$ cat src/rtl/multicycle_control.sv
// rtl/multicycle_control.sv - multicycle MIPS control FSM with memory-ready stalls
module multicycle_control #(
    parameter int ALUOP_WIDTH     = 3,
    parameter bit TRAP_ON_ILLEGAL = 1'b0,
    parameter int LINK_REG        = 31
) (
    input  logic                   clk,
    input  logic                   reset,
    input  logic [5:0]             OP,
    input  logic [5:0]             instructionFunct,
    input  logic                   mem_ready,
    output logic                   PCWrite,
    output logic                   PCWriteCondEQ,
    output logic                   PCWriteCondNE,
    output logic                   IorD,
    output logic                   MemRead,
    output logic                   MemWrite,
    output logic                   IRWrite,
    output logic                   RegDst,
    output logic                   MemtoReg,
    output logic                   RegWrite,
    output logic                   link,
    output logic                   ALUSrcA,
    output logic [1:0]             ALUSrcB,
    output logic [1:0]             PCSource,
    output logic [ALUOP_WIDTH-1:0] ALUOp,
    output logic                   instr_done,
    output logic                   illegal_op,
    output logic [3:0]             state
);

    typedef enum logic [3:0] {
        S_FETCH    = 4'd0,
        S_DECODE   = 4'd1,
        S_MEM_ADDR = 4'd2,
        S_MEM_RD   = 4'd3,
        S_MEM_WB   = 4'd4,
        S_MEM_WR   = 4'd5,
        S_EXEC_R   = 4'd6,
        S_EXEC_I   = 4'd7,
        S_ALU_WB_R = 4'd8,
        S_ALU_WB_I = 4'd9,
        S_BRANCH   = 4'd10,
        S_JUMP     = 4'd11,
        S_JR       = 4'd12,
        S_HALT     = 4'd15
    } state_t;

    localparam logic [5:0] OP_RTYPE = 6'h00;
    localparam logic [5:0] OP_J     = 6'h02;
    localparam logic [5:0] OP_JAL   = 6'h03;
    localparam logic [5:0] OP_BEQ   = 6'h04;
    localparam logic [5:0] OP_BNE   = 6'h05;
    localparam logic [5:0] OP_ADDI  = 6'h08;
    localparam logic [5:0] OP_ANDI  = 6'h0c;
    localparam logic [5:0] OP_ORI   = 6'h0d;
    localparam logic [5:0] OP_LUI   = 6'h0f;
    localparam logic [5:0] OP_LW    = 6'h23;
    localparam logic [5:0] OP_SW    = 6'h2b;
    localparam logic [5:0] FN_JR    = 6'h08;

    localparam logic [ALUOP_WIDTH-1:0] ALU_SUB  = ALUOP_WIDTH'(3'b001);
    localparam logic [ALUOP_WIDTH-1:0] ALU_ADD  = ALUOP_WIDTH'(3'b010);
    localparam logic [ALUOP_WIDTH-1:0] ALU_LUI  = ALUOP_WIDTH'(3'b011);
    localparam logic [ALUOP_WIDTH-1:0] ALU_ADDI = ALUOP_WIDTH'(3'b100);
    localparam logic [ALUOP_WIDTH-1:0] ALU_ORI  = ALUOP_WIDTH'(3'b101);
    localparam logic [ALUOP_WIDTH-1:0] ALU_ANDI = ALUOP_WIDTH'(3'b110);
    localparam logic [ALUOP_WIDTH-1:0] ALU_RTYP = ALUOP_WIDTH'(3'b111);

    // A link write to r0 (or an out-of-range index) would be discarded, so it is suppressed.
    localparam bit LINK_ENABLE = (LINK_REG > 0) && (LINK_REG < 32);

    state_t state_q;
    state_t state_d;

    always_comb begin
        state_d = state_q;
        case (state_q)
            S_FETCH:    if (mem_ready) state_d = S_DECODE;
            S_DECODE: begin
                case (OP)
                    OP_RTYPE:                         state_d = (instructionFunct == FN_JR) ? S_JR : S_EXEC_R;
                    OP_LW, OP_SW:                     state_d = S_MEM_ADDR;
                    OP_ADDI, OP_ORI, OP_ANDI, OP_LUI: state_d = S_EXEC_I;
                    OP_BEQ, OP_BNE:                   state_d = S_BRANCH;
                    OP_J, OP_JAL:                     state_d = S_JUMP;
                    default:                          state_d = TRAP_ON_ILLEGAL ? S_HALT : S_FETCH;
                endcase
            end
            S_MEM_ADDR: state_d = (OP == OP_SW) ? S_MEM_WR : S_MEM_RD;
            S_MEM_RD:   if (mem_ready) state_d = S_MEM_WB;
            S_MEM_WR:   if (mem_ready) state_d = S_FETCH;
            S_EXEC_R:   state_d = S_ALU_WB_R;
            S_EXEC_I:   state_d = S_ALU_WB_I;
            S_HALT:     state_d = S_HALT;
            default:    state_d = S_FETCH;
        endcase
    end

    always_ff @(posedge clk or negedge reset) begin
        if (!reset) state_q <= S_FETCH;
        else        state_q <= state_d;
    end

    always_comb begin
        PCWrite       = 1'b0;
        PCWriteCondEQ = 1'b0;
        PCWriteCondNE = 1'b0;
        IorD          = 1'b0;
        MemRead       = 1'b0;
        MemWrite      = 1'b0;
        IRWrite       = 1'b0;
        RegDst        = 1'b0;
        MemtoReg      = 1'b0;
        RegWrite      = 1'b0;
        link          = 1'b0;
        ALUSrcA       = 1'b0;
        ALUSrcB       = 2'b00;
        PCSource      = 2'b00;
        ALUOp         = '0;
        instr_done    = 1'b0;
        illegal_op    = 1'b0;
        case (state_q)
            S_FETCH: begin
                MemRead = 1'b1;
                ALUSrcB = 2'b01;
                ALUOp   = ALU_ADD;
                IRWrite = mem_ready;
                PCWrite = mem_ready;
            end
            S_DECODE: begin
                ALUSrcB = 2'b11;
                ALUOp   = ALU_ADD;
                case (OP)
                    OP_RTYPE, OP_LW, OP_SW, OP_ADDI, OP_ORI, OP_ANDI, OP_LUI,
                    OP_BEQ, OP_BNE, OP_J, OP_JAL: illegal_op = 1'b0;
                    default:                      illegal_op = 1'b1;
                endcase
            end
            S_MEM_ADDR: begin
                ALUSrcA = 1'b1;
                ALUSrcB = 2'b10;
                ALUOp   = ALU_ADD;
            end
            S_MEM_RD: begin
                MemRead = 1'b1;
                IorD    = 1'b1;
            end
            S_MEM_WB: begin
                RegWrite   = 1'b1;
                MemtoReg   = 1'b1;
                instr_done = 1'b1;
            end
            S_MEM_WR: begin
                MemWrite   = 1'b1;
                IorD       = 1'b1;
                instr_done = mem_ready;
            end
            S_EXEC_R: begin
                ALUSrcA = 1'b1;
                ALUOp   = ALU_RTYP;
            end
            S_EXEC_I: begin
                ALUSrcA = 1'b1;
                ALUSrcB = 2'b10;
                case (OP)
                    OP_ADDI: ALUOp = ALU_ADDI;
                    OP_ORI:  ALUOp = ALU_ORI;
                    OP_ANDI: ALUOp = ALU_ANDI;
                    OP_LUI:  ALUOp = ALU_LUI;
                    default: ALUOp = '0;
                endcase
            end
            S_ALU_WB_R: begin
                RegWrite   = 1'b1;
                RegDst     = 1'b1;
                instr_done = 1'b1;
            end
            S_ALU_WB_I: begin
                RegWrite   = 1'b1;
                instr_done = 1'b1;
            end
            S_BRANCH: begin
                ALUSrcA       = 1'b1;
                ALUOp         = ALU_SUB;
                PCSource      = 2'b01;
                PCWriteCondEQ = (OP == OP_BEQ);
                PCWriteCondNE = (OP == OP_BNE);
                instr_done    = 1'b1;
            end
            S_JUMP: begin
                PCWrite    = 1'b1;
                PCSource   = 2'b10;
                RegWrite   = LINK_ENABLE && (OP == OP_JAL);
                link       = LINK_ENABLE && (OP == OP_JAL);
                instr_done = 1'b1;
            end
            S_JR: begin
                PCWrite    = 1'b1;
                PCSource   = 2'b11;
                instr_done = 1'b1;
            end
            default: ;
        endcase
        // Reset must silence the datapath even though the state already reads FETCH.
        if (!reset) begin
            PCWrite       = 1'b0;
            PCWriteCondEQ = 1'b0;
            PCWriteCondNE = 1'b0;
            IorD          = 1'b0;
            MemRead       = 1'b0;
            MemWrite      = 1'b0;
            IRWrite       = 1'b0;
            RegDst        = 1'b0;
            MemtoReg      = 1'b0;
            RegWrite      = 1'b0;
            link          = 1'b0;
            ALUSrcA       = 1'b0;
            ALUSrcB       = 2'b00;
            PCSource      = 2'b00;
            ALUOp         = '0;
            instr_done    = 1'b0;
            illegal_op    = 1'b0;
        end
    end

    assign state = state_q;

endmodule
$ cat config.mk
export PLATFORM = asap7
export DESIGN_NAME = multicycle_control
export DESIGN_NICKNAME = d
export VERILOG_FILES = /design/src/rtl/multicycle_control.sv
export SDC_FILE = /design/constraint.sdc
export NUM_CORES = 1
export LEC_CHECK = 0
export BUFFER_PORTS_ARGS = -buffer_cell BUFx4_ASAP7_75t_R
export CAP_MARGIN = 20
export CORE_MARGIN = 1
export CORE_UTILIZATION = 35
export CORNER = WC
export CTS_CLUSTER_DIAMETER = 8
export CTS_CLUSTER_SIZE = 24
export DETAILED_ROUTE_END_ITERATION = 10
export PLACE_DENSITY_LB_ADDON = 0.1
export SLEW_MARGIN = 25
export SYNTH_ARGS = -nofsm -noshare
export SYNTH_HDL_FRONTEND = slang
export SYNTH_SLANG_ARGS = --single-unit
$ cat constraint.sdc
# times in ps, capacitances in fF
create_clock -name clk -period 550 [get_ports clk]
set_input_delay 82.5 -clock clk [delete_from_list [all_inputs] [get_ports clk]]
set_output_delay 82.5 -clock clk [all_outputs]
set_load 2 [all_outputs]
# Yosys cells after proc, flatten, opt, wreduce, memory -nomap -nowiden

Index checks and enable logic that the tools add are counted.

Register bits after elaboration: 4
Word-level logic and storage cells: 87
Output and inout port bits: 25
Input port bits: 15

Multiplexer cells: 43
Reduce and logical (&&, ||, !) cells: 16
Eq/ne operators: 27

Operator list:

| cell                                                            | number |
|---|---|
| 4-bit one-hot mux with 8 select lines                           | 1 |
| 6-bit by 4-bit == test with 1-bit output, second input constant | 5 |
| 1-bit 2-to-1 mux                                                | 26 |
| 4-bit == test, second input constant                            | 6 |
| 3-bit one-hot mux with 4 select lines                           | 2 |
| 4-bit one-hot mux with 5 select lines                           | 1 |
| 4-bit by 3-bit == test with 1-bit output, second input constant | 4 |
| 4-bit 2-to-1 mux                                                | 4 |
| 2-bit OR reduction                                              | 7 |
| 6-bit by 2-bit == test with 1-bit output, second input constant | 2 |
| 6-bit by 3-bit == test with 1-bit output, second input constant | 2 |
| 6-bit == test, second input constant                            | 2 |
| 2-bit one-hot mux with 3 select lines                           | 2 |
| 11-bit OR reduction                                             | 1 |
| 4-bit by 2-bit == test with 1-bit output, second input constant | 2 |
| 4-bit OR reduction                                              | 2 |
| 6-bit zero test                                                 | 1 |
| 3-bit 2-to-1 mux                                                | 2 |
| 2-bit inequality test, second input constant                    | 3 |
| 1-bit one-hot mux with 2 select lines                           | 3 |
| 3-bit OR reduction                                              | 2 |
| 6-bit OR reduction                                              | 1 |
| 4-bit by 1-bit == test with 1-bit output, second input constant | 1 |
| 4-bit zero test                                                 | 1 |
| other kinds (2)                                                 | 3 |

# Logic depth before layout (Yosys ltp)

Gate-level depths: netlist (run 1).

Depth in word-level cells: 5
Gate-level depth with buffers: 7
Gate-level depth less buffers: 5

# Worst setup path after synthesis (run 1)

No wires, ideal clock.

Path kind: register to output
Start point: register state_q[1] (netlist: state[1])
End point: output PCWriteCondNE
Required time: 467.5 ps
Path buffers: 1
Data arrival time: 335.6 ps
Setup slack: 131.9 ps
Stages on the path, launching flop included: 6
Path through: DFFASRHQNx1 INVx1 BUFx4f AND3x1 AND4x1 AND4x2

Longest elaborated chain between the ends: 3

RTL lines:

| element                  | line | source |
|---|---|---|
| start: declaration       | 73   | `state_t state_q;` |
| start signal: assignment | 102  | `else state_q <= state_d;` |
| 4-bit == test            | 123  | `case (state_q)` |
| 1-bit 2-to-1 mux         | 123  |  |
| 1-bit 2-to-1 mux         | 206  | `if (!reset) begin` |
| end: declaration         | 14   | `output logic PCWriteCondNE,` |

No other way between the ends.

# Final worst setup path (run 1)

Start point: register state_q[2] (netlist: state[2])
End point: output ALUOp[1]

Longest elaborated chain between the ends: 4
Elaborated cells between the ends (all ways): 9
Those cells by class: eq/ne: 5; mux: 2; reduce/logical: 2

RTL lines:

| element                                                          | line | source |
|---|---|---|
| 4-bit by 1-bit == test with 1-bit output (tied with other cells) | 123  |  |
| 3-bit OR reduction (no line)                                     | n/a  |  |
| 3-bit one-hot mux with 4 select lines *                          | 123  |  |
| 3-bit 2-to-1 mux *                                               | 206  |  |
| end: declaration                                                 | 26   | `output logic [ALUOP_WIDTH-1:0] ALUOp,` |

Mark *: on every way between the ends. The rest lies on a longest branch, timed or not.

==> summary by stage, run 1 <==
Logic synthesis
The count of mapped cells out of synthesis is 136. The cell area that synthesis handed to floorplanning was 14.45 sq um. The share of the Yosys chip area taken by registers is 0.1049. The mean cell area of the mapped netlist is 0.1062 sq um. The number of distinct library cells after synthesis is 38. The number of warnings printed during yosys synthesis is 1. In the synthesized netlist the async set-or-reset flop fraction comes to 1.000.

The top flip-flop cell by instance count after synthesis is DFFASRHQNx1_ASAP7_75t_R. In this run, synthesis produced a sequential element count of 4.

CTS
CTS built an H-tree with a depth of 1. The library cell used as clock root buffer is BUFx2_ASAP7_75t_R. The maximum clock path buffer count is 2. Buffers added to address setup during post-CTS repair amount to 0.

The CTS tree is done. Gates resized during post-CTS repair numbered 0. Clock-pin slew was measured on the worst setup and hold paths at 14 ps. The number of buffers added by the clock tree synthesis step is 3. For this design, the CTS-stage hold fixing added 0 buffers. The CTS sink count is 4. The later pin in the worst-skew pair is clocked with a latency of 50 ps.

GRT
In this run the most used layer during global routing was M2. The M4 usage is 0.02041. Summed over all layers, the global routing overflow is 0.

The maximum number of pins on one net before global-route repair is 17. The M2 track demand over resource in global routing is 0.1428. Across every metal layer, demand over resource in global routing totals 0.06444. The first global-routing pass estimated 594 microns of wire.

For this run, global-route usage on M3 was measured as 0.1274. The number of global-route vias before repair is 1,314.

Worst setup path
The worst reg2reg path startpoint is state[3]. On the critical path, the stage with the largest delay is an instance of DFFASRHQNx1_ASAP7_75t_R. STA classifies the critical path endpoint as a primary output. The worst setup path is of the reg -> out kind. The register-to-register setup slack is 143 ps. In this run the worst path has a maximum fanout of 15. The launching instance or port of the critical path is state[2].

In this design, the stage delay of the slowest critical-path cell is 112 ps. The end of the worst register-to-register path is state[1]. In this run the worst setup path terminates at ALUOp[1].

In this run the number of cells on the critical path is 5. Walking the worst path, the cells encountered are BUFx2, NOR2x1, AND4x1, OA211x2, BUFx4. The gate family responsible for the most delay along the worst path is buffers and inverters. The worst reg2reg path depth is 6. At the worst endpoint, the required time is 468 ps. The worst path buffer plus inverter count is 2. For the worst setup path, the data arrival time is 428 ps. STA classifies the critical path startpoint as a register.

Pwr
The largest vdd supply drop is 1.493 mV. The power per cell area is 6664 mW/mm^2. The leakage power of the design is 260.8 nW.

Routing
After detailed routing, the number of vias per cell comes to 6.579. The first TritonRoute pass finished after 3 iterations. The count of nets left with antenna violations once routing finished came out at 0. For this block, the via count after detailed routing is 1,408. The final wirelength is 368 microns. The total DRC errors in the routed layout is 0.

After detailed routing, the average wire length per cell comes to 1.720 microns. The number of DRC markers in iteration 0 is 26.

Floorplan
The total number of placement rows is 23. The area inside the core boundary is 39.57 sq um. For this configuration, the core starts out at a cell density of 0.3652. The top-level port count is 40. Measured along the x axis, the die boundary spans 8.425 microns.

The die footprint is 70.98 sq um. From bottom edge to top edge, the die measures 8.425 microns.

Cells and area
In the final layout, the share of cells above drive strength 1 is 0.4583. Compared with the post-synthesis result, the final layout area differs by 29.87%. In the layout the commonest cells are 39 x BUFx4_ASAP7_75t_R, 17 x AND3x1_ASAP7_75t_R, 12 x AND4x1_ASAP7_75t_R, 12 x AO21x1_ASAP7_75t_R, 11 x INVx1_ASAP7_75t_R.

Leaving out fill and tap cells, the most frequent cell in the layout is BUFx4_ASAP7_75t_R. The finished cells cover 18.76 sq um. The number of flip-flops in the largest register is 4. The number of diodes added for antenna fixing is 0. The register cell area after layout is 1.516 sq um. In the final layout, the multi-input gates occupy 10.42 sq um. The final layout contains 185 nets. The filler cell count in the final layout is 255.

Timing
The final count of pins violating max slew came to 0. For the final routed database, the setup TNS stands at 0 ps. At the pin with the least slew margin, the transition time is 113.1 ps. Setup repair after global routing left no endpoint under its margin. Headroom to the max-slew limit came out at 0.6466. The share of the clock period used by the worst path after layout is 0.9277. The final critical-path required period is 510.2 ps. Setup violations remaining at the end of the flow were counted as 0. The maximum clock frequency is 1960 MHz. The final clock skew is 1.964 ps. The count of final hold-check violations was 0.

Placement
Buffers placed on the I/O ports in this run total 39. The placed standard-cell area is 18.55 sq um. The estimated wirelength of the detail-placed design is 293.7 microns. The final RePlAce weighted congestion is 0.4714.

Flow run
Across the run, the number of max-cap violations was 0.

Outcome
The flow ran to the end, and the final reports show no timing, DRC or antenna violations.

Worst hold path
The type of the most critical hold path is in -> async.
synth_stat cells (2+ instances only):
cell type / n / area [sq um]
OA211x2_ASAP7_75t_R: 4 / 0.4666
BUFx6f_ASAP7_75t_R: 3 / 0.4374
NAND2x1_ASAP7_75t_R: 8 / 0.6998
AND2x2_ASAP7_75t_R: 6 / 0.5249
AOI21x1_ASAP7_75t_R: 2 / 0.2333
NOR2x2_ASAP7_75t_R: 2 / 0.2916
AND4x1_ASAP7_75t_R: 12 / 1.225
BUFx3_ASAP7_75t_R: 7 / 0.6124
AO21x1_ASAP7_75t_R: 12 / 1.050
OR4x1_ASAP7_75t_R: 3 / 0.3062
INVx1_ASAP7_75t_R: 11 / 0.4811
BUFx2_ASAP7_75t_R: 8 / 0.5832
AND4x2_ASAP7_75t_R: 3 / 0.3499
OA21x2_ASAP7_75t_R: 3 / 0.3062
NOR2x1_ASAP7_75t_R: 3 / 0.2624
OR3x1_ASAP7_75t_R: 4 / 0.3499
AND3x1_ASAP7_75t_R: 17 / 1.487
DFFASRHQNx1_ASAP7_75t_R: 4 / 1.516
AO32x1_ASAP7_75t_R: 5 / 0.5832
power by group:
| part | leakage [nW] | internal [mW] | switching (mW) |
|---|---|---|---|
| Combinational | 249 | 0.0532 | 0.0499 |
| Clock | 2.83 | 0.00426 | 0.00254 |
| Sequential | 8.75 | 0.0104 | 0.00454 |
logic make-up after synthesis:
logic type	after synthesis	synth area share
buffers and inverters	32	0.1705
DFF	4	0.1049
AOI/OAI and AO/OA	33	0.2603
and+or+nand+nor	64	0.4390
other	1	0.003027
xor gates and xnor gates	2	0.02220
how the worst min path moves through the flow:
stage / endpoint / depth (start not counted)
floorplan: state[0] / 0
detailed placement: state[3] / 1
global placement: state[3] / 1
CTS: state[3] / 1
global route: state[0] / 1
finish: state[0] / 1
area by class of cell:
type,count,share of cell area
clock buffers,3,0.01165
inverters,12,0.03186
well taps,46,0.07148
repair buffers,46,0.2393
flip-flops and latches,4,0.08081
multi-input cells,99,0.5556
tie cells,4,0.009324
metal layers:
| layer | up-vias | wire, microns |
|---|---|---|
| M3 | 93 | 170 |
| M7 | - | 0 |
| M5 | 0 | 15 |
| M4 | 19 | 51 |
| M6 | 0 | 0 |
| M2 | 747 | 131 |
| M1 | 549 | - |
stage by stage:
step,total power [mW],hold slack (ps),std cells,utilization,setup slack (ps)
floorplan,0.09823,54.25,139,-,131.9
global placement,0.1184,90.93,211,0.4687,86.75
detailed placement,0.1185,91.22,211,0.4687,83.78
CTS,0.1255,38.94,214,0.4742,43.04
global route,0.1306,36.04,214,0.4742,27.98
finish,0.1251,38.64,214,0.4742,39.78
Note: power is estimated with default switching activity, not from simulation.
==> run 2, diff against run 1 <==
--- a/config.mk
+++ b/config.mk
@@ -14,7 +14,7 @@
 export CTS_CLUSTER_SIZE = 24
 export DETAILED_ROUTE_END_ITERATION = 10
 export PLACE_DENSITY_LB_ADDON = 0.1
-export SLEW_MARGIN = 25
+export SLEW_MARGIN = 20
 export SYNTH_ARGS = -nofsm -noshare
 export SYNTH_HDL_FRONTEND = slang
 export SYNTH_SLANG_ARGS = --single-unit
==> constraint.sdc (replaced) <==
# times in ps, capacitances in fF
create_clock -name clk -period 590 [get_ports clk]
set_input_delay 88.5 -clock clk [delete_from_list [all_inputs] [get_ports clk]]
set_output_delay 88.5 -clock clk [all_outputs]
set_load 2 [all_outputs]
==> run 2 against run 1 <==
Compared with the run above: critical path depth unchanged; sequential share of layout area up 0.063 points; combinational power down 7%; clock-buffer cell count unchanged; highest routed layer unchanged; die area unchanged; first-iteration DRC count up 50%; clock skew down 0.22 ps; core utilization down 0.37 points; largest power group unchanged; hold slack better by 6.5 ps.
==> summary by stage, run 2 (same netlist as run 1, synthesis figures left out) <==
Cells and area
The leading cell type in the layout, fill and taps excluded is BUFx4_ASAP7_75t_R. The final net count is 183 (-1.1%). The area overhead of the layout relative to synthesis is 28.86%.

The filler cell count in the final layout was 229 (-10%). The number of diodes added for antenna fixing came to 0 (unchanged). The final standard cell count with taps included and fillers excluded is 212 (-0.93%). The share of cells above drive strength 1 is 0.4518 (-0.006526). In the layout the commonest cells are 39 x BUFx4_ASAP7_75t_R, 17 x AND3x1_ASAP7_75t_R, 12 x AND4x1_ASAP7_75t_R, 12 x AO21x1_ASAP7_75t_R, 11 x INVx1_ASAP7_75t_R. The multi-input logic area is 10.42 sq um (unchanged). The register cell area after layout is 1.516 sq um (unchanged). The number of flip-flops in the largest register is 4 (unchanged).

CTS
The number of buffers inserted by hold repair at cts is 0 (unchanged). The maximum clock path buffer count is 2 (unchanged). The number of levels the H-tree was split into was 1 (unchanged). TritonCTS built the clock tree.

The library cell used as clock root buffer is BUFx2_ASAP7_75t_R. The post-CTS setup buffer count is 0 (unchanged). The clock transition at the register clock pins on the worst setup and hold paths after CTS is 14 ps (about the same). The CTS sink count is 4 (unchanged). The later-pin clock latency in the skew report is 50 ps (about the same). The number of buffers added by the clock tree synthesis step is 3 (unchanged). The count of cells resized by post-cts repair is 0 (unchanged).

Pwr
The leakage power of the design is 258.2 nW (-0.99%). The net switching power is 52.67 uW (-7.6%). The internal power is 62.16 uW (-8.3%).

The switching power share of the total is 0.4577 (+0.001852). The power per cell area came to 6181 mW/mm^2 (-7.2%). The clock share of power is 0.055 (about the same). The largest vdd supply drop came to 1.456 mV (-2.4%). The fraction of power consumed by combinational cells is 0.836 (+0.010). The sequential cell fraction of total power came to 0.110 (-0.009).

Floorplan
The starting utilization of the core area is 0.3652 (unchanged). The die outline height is 8.425 microns (unchanged). The width of the die was 8.425 microns (unchanged). The total number of placement rows was 23 (unchanged).

The top-level port count is 40 (unchanged). The area inside the core boundary is 39.57 sq um (unchanged). The die footprint was 70.98 sq um (unchanged).

Routing
The total iterations of the first detailed-routing run came to 2 (-1). The detail-routed via count per cell is 6.632 (+0.80%). The wire length per cell was 1.769 microns (+2.9%). The total DRC errors in the routed layout is 0 (unchanged). The residual antenna-violating net count after detailed routing was 0 (unchanged). The total number of vias is 1,406 (-0.14%). The number of DRC markers in iteration 0 is 39 (+50%). The final wirelength is 375 microns (+1.9%).

GRT
The number of global-route vias before repair was 1,333 (+1.4%). The global-route wire length before repair is 605 microns (+1.9%). The maximum number of pins on one net before global-route repair was 18 (+1). The global router's overall resource usage came to 0.06613 (+0.001689).

The total overflow reported by the global router is 0 (unchanged).

Placement
The estimated wirelength of the detail-placed design is 294.1 microns (+0.14%). The number of port buffers is 39 (unchanged). The post-placement cell count is 209 (-0.95%). The worst-case setup slack after placement came to 111.0 ps (+27.27 ps). The final RePlAce weighted congestion is 0.4983 (+5.7%).

Timing
The actual transition at the worst max-transition pin is 136.4 ps (+23.36 ps). The setup slack of the critical path after layout is 83.36 ps (+43.58 ps). The final clock skew is 1.742 ps (-0.2222 ps). The relative slew slack is 0.5736 (-0.07300). The final count of pins violating max slew was 0 (unchanged). The final number of setup-violating endpoints came to 0 (unchanged). Timing would allow up to 1974 MHz.

Setup repair after global routing left no endpoint under its margin. The count of final hold-check violations is 0 (unchanged). Counting I/O delays and the setup requirement, the final critical path takes 506.6 ps. The accumulated negative setup slack came to 0 ps (unchanged).

The share of the clock period used by the worst path after layout is 0.8587.

Worst setup path
The critical path start-end classification is reg -> out. The arrival time reported for the critical path endpoint came to 418 ps (-10 ps). The critical path required time is 501 ps (+34 ps). STA classifies the critical path startpoint as a register. The register-to-register setup slack came to 175 ps (+32 ps).

The worst reg2reg path startpoint is state[2]. The worst-path maximum fanout was 11 (-4). The worst reg2reg path depth is 5 (-1). The end of the worst register-to-register path is state[1]. The worst setup path is captured at a primary output.

Outcome
The run finished with clean final reports.

Flow run
The max-capacitance violation count was 0 (unchanged).

Worst hold path
The min-delay analysis places its worst path in the category in -> async.
## run 2: cell types whose count changed in the layout (fill, tap and decap cells not counted), sizes merged
cell / change
BUF: -2
## run 2: worst max-delay path: stages (launching register included)
cell                     delay (ps)
DFFASRHQNx1_ASAP7_75t_R          90
INVx1_ASAP7_75t_R                71
AND3x1_ASAP7_75t_R               63
AND4x1_ASAP7_75t_R               53
AND4x2_ASAP7_75t_R               53
BUFx4_ASAP7_75t_R                37
## run 2: how the worst max path moves through the flow
stage	from	to	slack, ps	cells after the start
floorplan	state[1]	PCWriteCondNE	166	5
global placement	OP[4]	PCWriteCondNE	116	7
detailed placement	OP[4]	PCWriteCondNE	111	7
CTS	state[1]	PCWriteCondNE	85	5
global route	state[1]	PCWriteCondNE	66	5
finish	state[1]	PCWriteCondNE	83	5
## run 2: stage by stage
step / power, mW / area (sq um) / utilization / hold slack, ps
final: 0.1151 / 18.62 / 0.4705 / 45.19
after detailed placement: 0.1088 / 18.40 / 0.4650 / 96.94
after global routing: 0.1204 / 18.62 / 0.4705 / 43.97
after CTS: 0.1154 / 18.62 / 0.4705 / 44.57
after floorplan: 0.09158 / 14.58 / - / 60.25
after global placement: 0.1087 / 18.40 / 0.4650 / 97.28
## run 2: layout make-up
cell class | count | area share
clock buffers | 3 | 0.01175
repair buffers | 44 | 0.2334
well taps | 46 | 0.07204
tie cells | 4 | 0.009397
flip-flops and latches | 4 | 0.08144
multi-input cells | 99 | 0.5599
inverters | 12 | 0.03211
## run 2: routing by layer
metal / global-route usage / up-vias / wire [microns]
M6: 0 / 0 / 0
M7: 0 / - / 0
M1: - / 545 / -
M3: 0.1315 / 103 / 174
M5: 0.02331 / 0 / 16
M2: 0.1434 / 741 / 136
M4: 0.02461 / 17 / 47
## run 2: power groups by stage
stage | registers, mW | logic [mW] | clock network, mW
floorplan | 0.0114 | 0.0802 | 0
global placement | 0.0127 | 0.0960 | 0
detailed placement | 0.0127 | 0.0961 | 0
CTS | 0.0126 | 0.0964 | 0.00639
global route | 0.0129 | 0.101 | 0.00677
finish | 0.0126 | 0.0962 | 0.00627
==> run 3, diff against run 2 <==
--- a/config.mk
+++ b/config.mk
@@ -13,6 +13,7 @@
 export CTS_CLUSTER_DIAMETER = 8
 export CTS_CLUSTER_SIZE = 24
 export DETAILED_ROUTE_END_ITERATION = 10
+export GPL_TIMING_DRIVEN = 0
 export PLACE_DENSITY_LB_ADDON = 0.1
 export SLEW_MARGIN = 20
 export SYNTH_ARGS = -nofsm -noshare
==> run 3 against run 2 <==
Compared with the run above: die area unchanged; cell area is 7.0% higher; core utilization rose by 3.3 points; routed wire length stayed put; via count is 0.64% lower; clock skew about the same; sequential cell count unchanged; critical path depth up 1.
==> summary by stage, run 3 (same netlist as run 1, synthesis figures left out) <==
Routing
The wire length per cell is 1.667 microns (-5.8%). The total number of vias was 1,397 (-0.64%). The detail-routed via count per cell is 6.209 (-6.4%). The number of DRC markers in iteration 0 was 40 (+2.6%). The total iterations of the first detailed-routing run was 3 (+1). The total DRC errors in the routed layout is 0 (unchanged).

The total M4 wirelength after detailed routing is 36 microns (-23%). The wire length on M2 is 136 microns (unchanged). The final wirelength is 375 microns (unchanged).

The residual antenna-violating net count after detailed routing is 0 (unchanged). The total length of routed M3 wires is 185 microns (+6.3%).

Worst setup path
The cell with the biggest individual delay on the critical path is DFFASRHQNx1_ASAP7_75t_R. The critical path required time is 501 ps (about the same). The launching instance or port of the critical path is state[1].

The startpoint kind of the worst setup timing path is a register. The worst path buffer plus inverter count was 3 (+1). The critical path start-end classification is reg -> out. The arrival time reported for the critical path endpoint is 442 ps (+24 ps).

The worst setup path is captured at a primary output. The worst reg2reg path startpoint is state[1]. The maximum single-stage delay on the critical path is 121 ps (+32 ps). The signal on the critical path passes through INVx1, BUFx4f, AND3x1, AND4x1, AND4x2, BUFx4.

The worst-path maximum fanout came to 10 (-1). On the critical path the largest part of the delay comes from simple AND/OR/NAND/NOR gates.

Placement
The estimated wirelength of the detail-placed design is 302.3 microns (+2.8%). The final RePlAce weighted congestion is 0.4702 (-5.6%). The number of port buffers was 37 (-5.1%). The post-placement cell count came to 222 (+6.2%).

Timing
The final clock skew was 1.776 ps (+0.03420 ps). The share of the clock period used by the worst path after layout is 0.8997 (+0.04094). The maximum clock frequency was 1884 MHz (-4.6%). The final number of setup-violating endpoints is 0 (unchanged). The final critical-path required period was 530.8 ps (+24.16 ps). The count of final hold-check violations is 0 (unchanged). The final count of pins violating max slew was 0 (unchanged). The relative slew slack is 0.7059 (+0.1323). The accumulated negative setup slack was 0 ps (unchanged). The actual transition at the worst max-transition pin was 94.11 ps (-42.34 ps). Setup repair after global routing left no endpoint under its margin.

Pwr
The largest vdd supply drop is 1.419 mV (-2.6%). The clock share of power came to 0.050 (-0.005). The internal power came to 69.33 uW (+12%). The power per cell area is 6251 mW/mm^2 (+1.1%).

The switching power share of the total came to 0.4408 (-0.01687). The leakage power of the design is 290.0 nW (+12%). The net switching power is 54.88 uW (+4.2%).

The fraction of power consumed by combinational cells came to 0.856 (+0.020). The sequential cell fraction of total power came to 0.094 (-0.016).

Flow run
The max-capacitance violation count is 0 (unchanged).

CTS
The clock transition at the register clock pins on the worst setup and hold paths after CTS came to 14 ps (about the same). The later-pin clock latency in the skew report is 49 ps (about the same). The number of buffers added by the clock tree synthesis step came to 3 (unchanged). The CTS sink count is 4 (unchanged). The number of buffers inserted by hold repair at cts is 0 (unchanged).

The count of cells resized by post-cts repair came to 0 (unchanged). TritonCTS built the clock tree. Clock tree synthesis selected as its root buffer the cell BUFx2_ASAP7_75t_R. The maximum clock path buffer count is 2 (unchanged). The number of levels the H-tree was split into is 1 (unchanged). The post-CTS setup buffer count is 0 (unchanged).

Worst hold path
The worst hold path belongs to the class in -> async.

Floorplan
The top-level port count is 40 (unchanged). The die outline height came to 8.425 microns (unchanged). The die footprint is 70.98 sq um (unchanged). The width of the die was 8.425 microns (unchanged). The starting utilization of the core area is 0.3652 (unchanged). The total number of placement rows is 23 (unchanged). The area inside the core boundary is 39.57 sq um (unchanged).

Cells and area
The area growth from synthesis to layout is 37.84%. The number of flip-flops in the largest register is 4 (unchanged). Leaving out fill and tap cells, the most frequent cells in the layout are 37 x BUFx4_ASAP7_75t_R, 17 x AND3x1_ASAP7_75t_R, 12 x AND4x1_ASAP7_75t_R, 12 x AO21x1_ASAP7_75t_R. The share of cells above drive strength 1 is 0.4916 (+0.03981). The final standard cell count with taps included and fillers excluded came to 225 (+6.1%). The library cell used most frequently in the layout, excluding fill and tap cells, is BUFx4_ASAP7_75t_R. The number of diodes added for antenna fixing is 0 (unchanged). The final net count is 196 (+7.1%).

GRT
The total overflow reported by the global router was 0 (unchanged). The global router's overall resource usage is 0.06559 (-0.0005394). The maximum number of pins on one net before global-route repair came to 11 (-7).

The number of global-route vias before repair is 1,369 (+2.7%). The global-route wire length before repair is 596 microns (-1.5%).

Outcome
The run finished with clean final reports.
-- run 3: path summary, 6_finish.rpt --
check,end,slack (ps),depth (start not counted)
setup reg to reg,state[1],209,6
hold / removal,state[3],39,1
min in group clk,state[3],118,4
hold reg to reg,state[2],159,4
setup / recovery,PCWriteCondNE,59,6
max in group asynchronous,state[2],537,1
-- run 3: power by group through the flow --
stage	clock, mW	sequential, mW	combinational, mW
3_3_place_gp	0	0.0118	0.106
5_1_grt	0.00649	0.0118	0.111
4_1_cts	0.00635	0.0117	0.107
3_5_place_dp	0	0.0118	0.106
6_report	0.00627	0.0117	0.107
2_1_floorplan	0	0.0114	0.0802
-- run 3: layout make-up --
class	instances	area, sq um
inverter	12	0.5978
tie	4	0.1750
sequential	4	1.516
buffer	20	1.866
multi-input combinational	99	10.42
tap	46	1.341
fill	237	19.65
timing repair buffer	37	3.776
clock buffer	3	0.2187
-- run 3: per-stage QoR --
| stage | utilization | area (sq um) | total power, mW | setup slack (ps) | hold WS [ps] |
|---|---|---|---|---|---|
| final | 0.5033 | 19.92 | 0.1245 | 59.20 | 38.89 |
| after floorplan | - | 14.58 | 0.09158 | 165.9 | 60.25 |
| after CTS | 0.5033 | 19.92 | 0.1247 | 59.50 | 38.74 |
| after detailed placement | 0.4978 | 19.70 | 0.1182 | 109.7 | 91.95 |
| after global routing | 0.5033 | 19.92 | 0.1294 | 49.67 | 38.45 |
| after global placement | 0.4978 | 19.70 | 0.1175 | 110.2 | 91.94 |
-- run 3: per-layer routing --
metal / GRT usage / share of wire
M7: 0 / 0
M6: 0 / 0
M5: 0.02079 / 0.043
M4: 0.01861 / 0.096
M3: 0.1440 / 0.49
M2: 0.1336 / 0.36
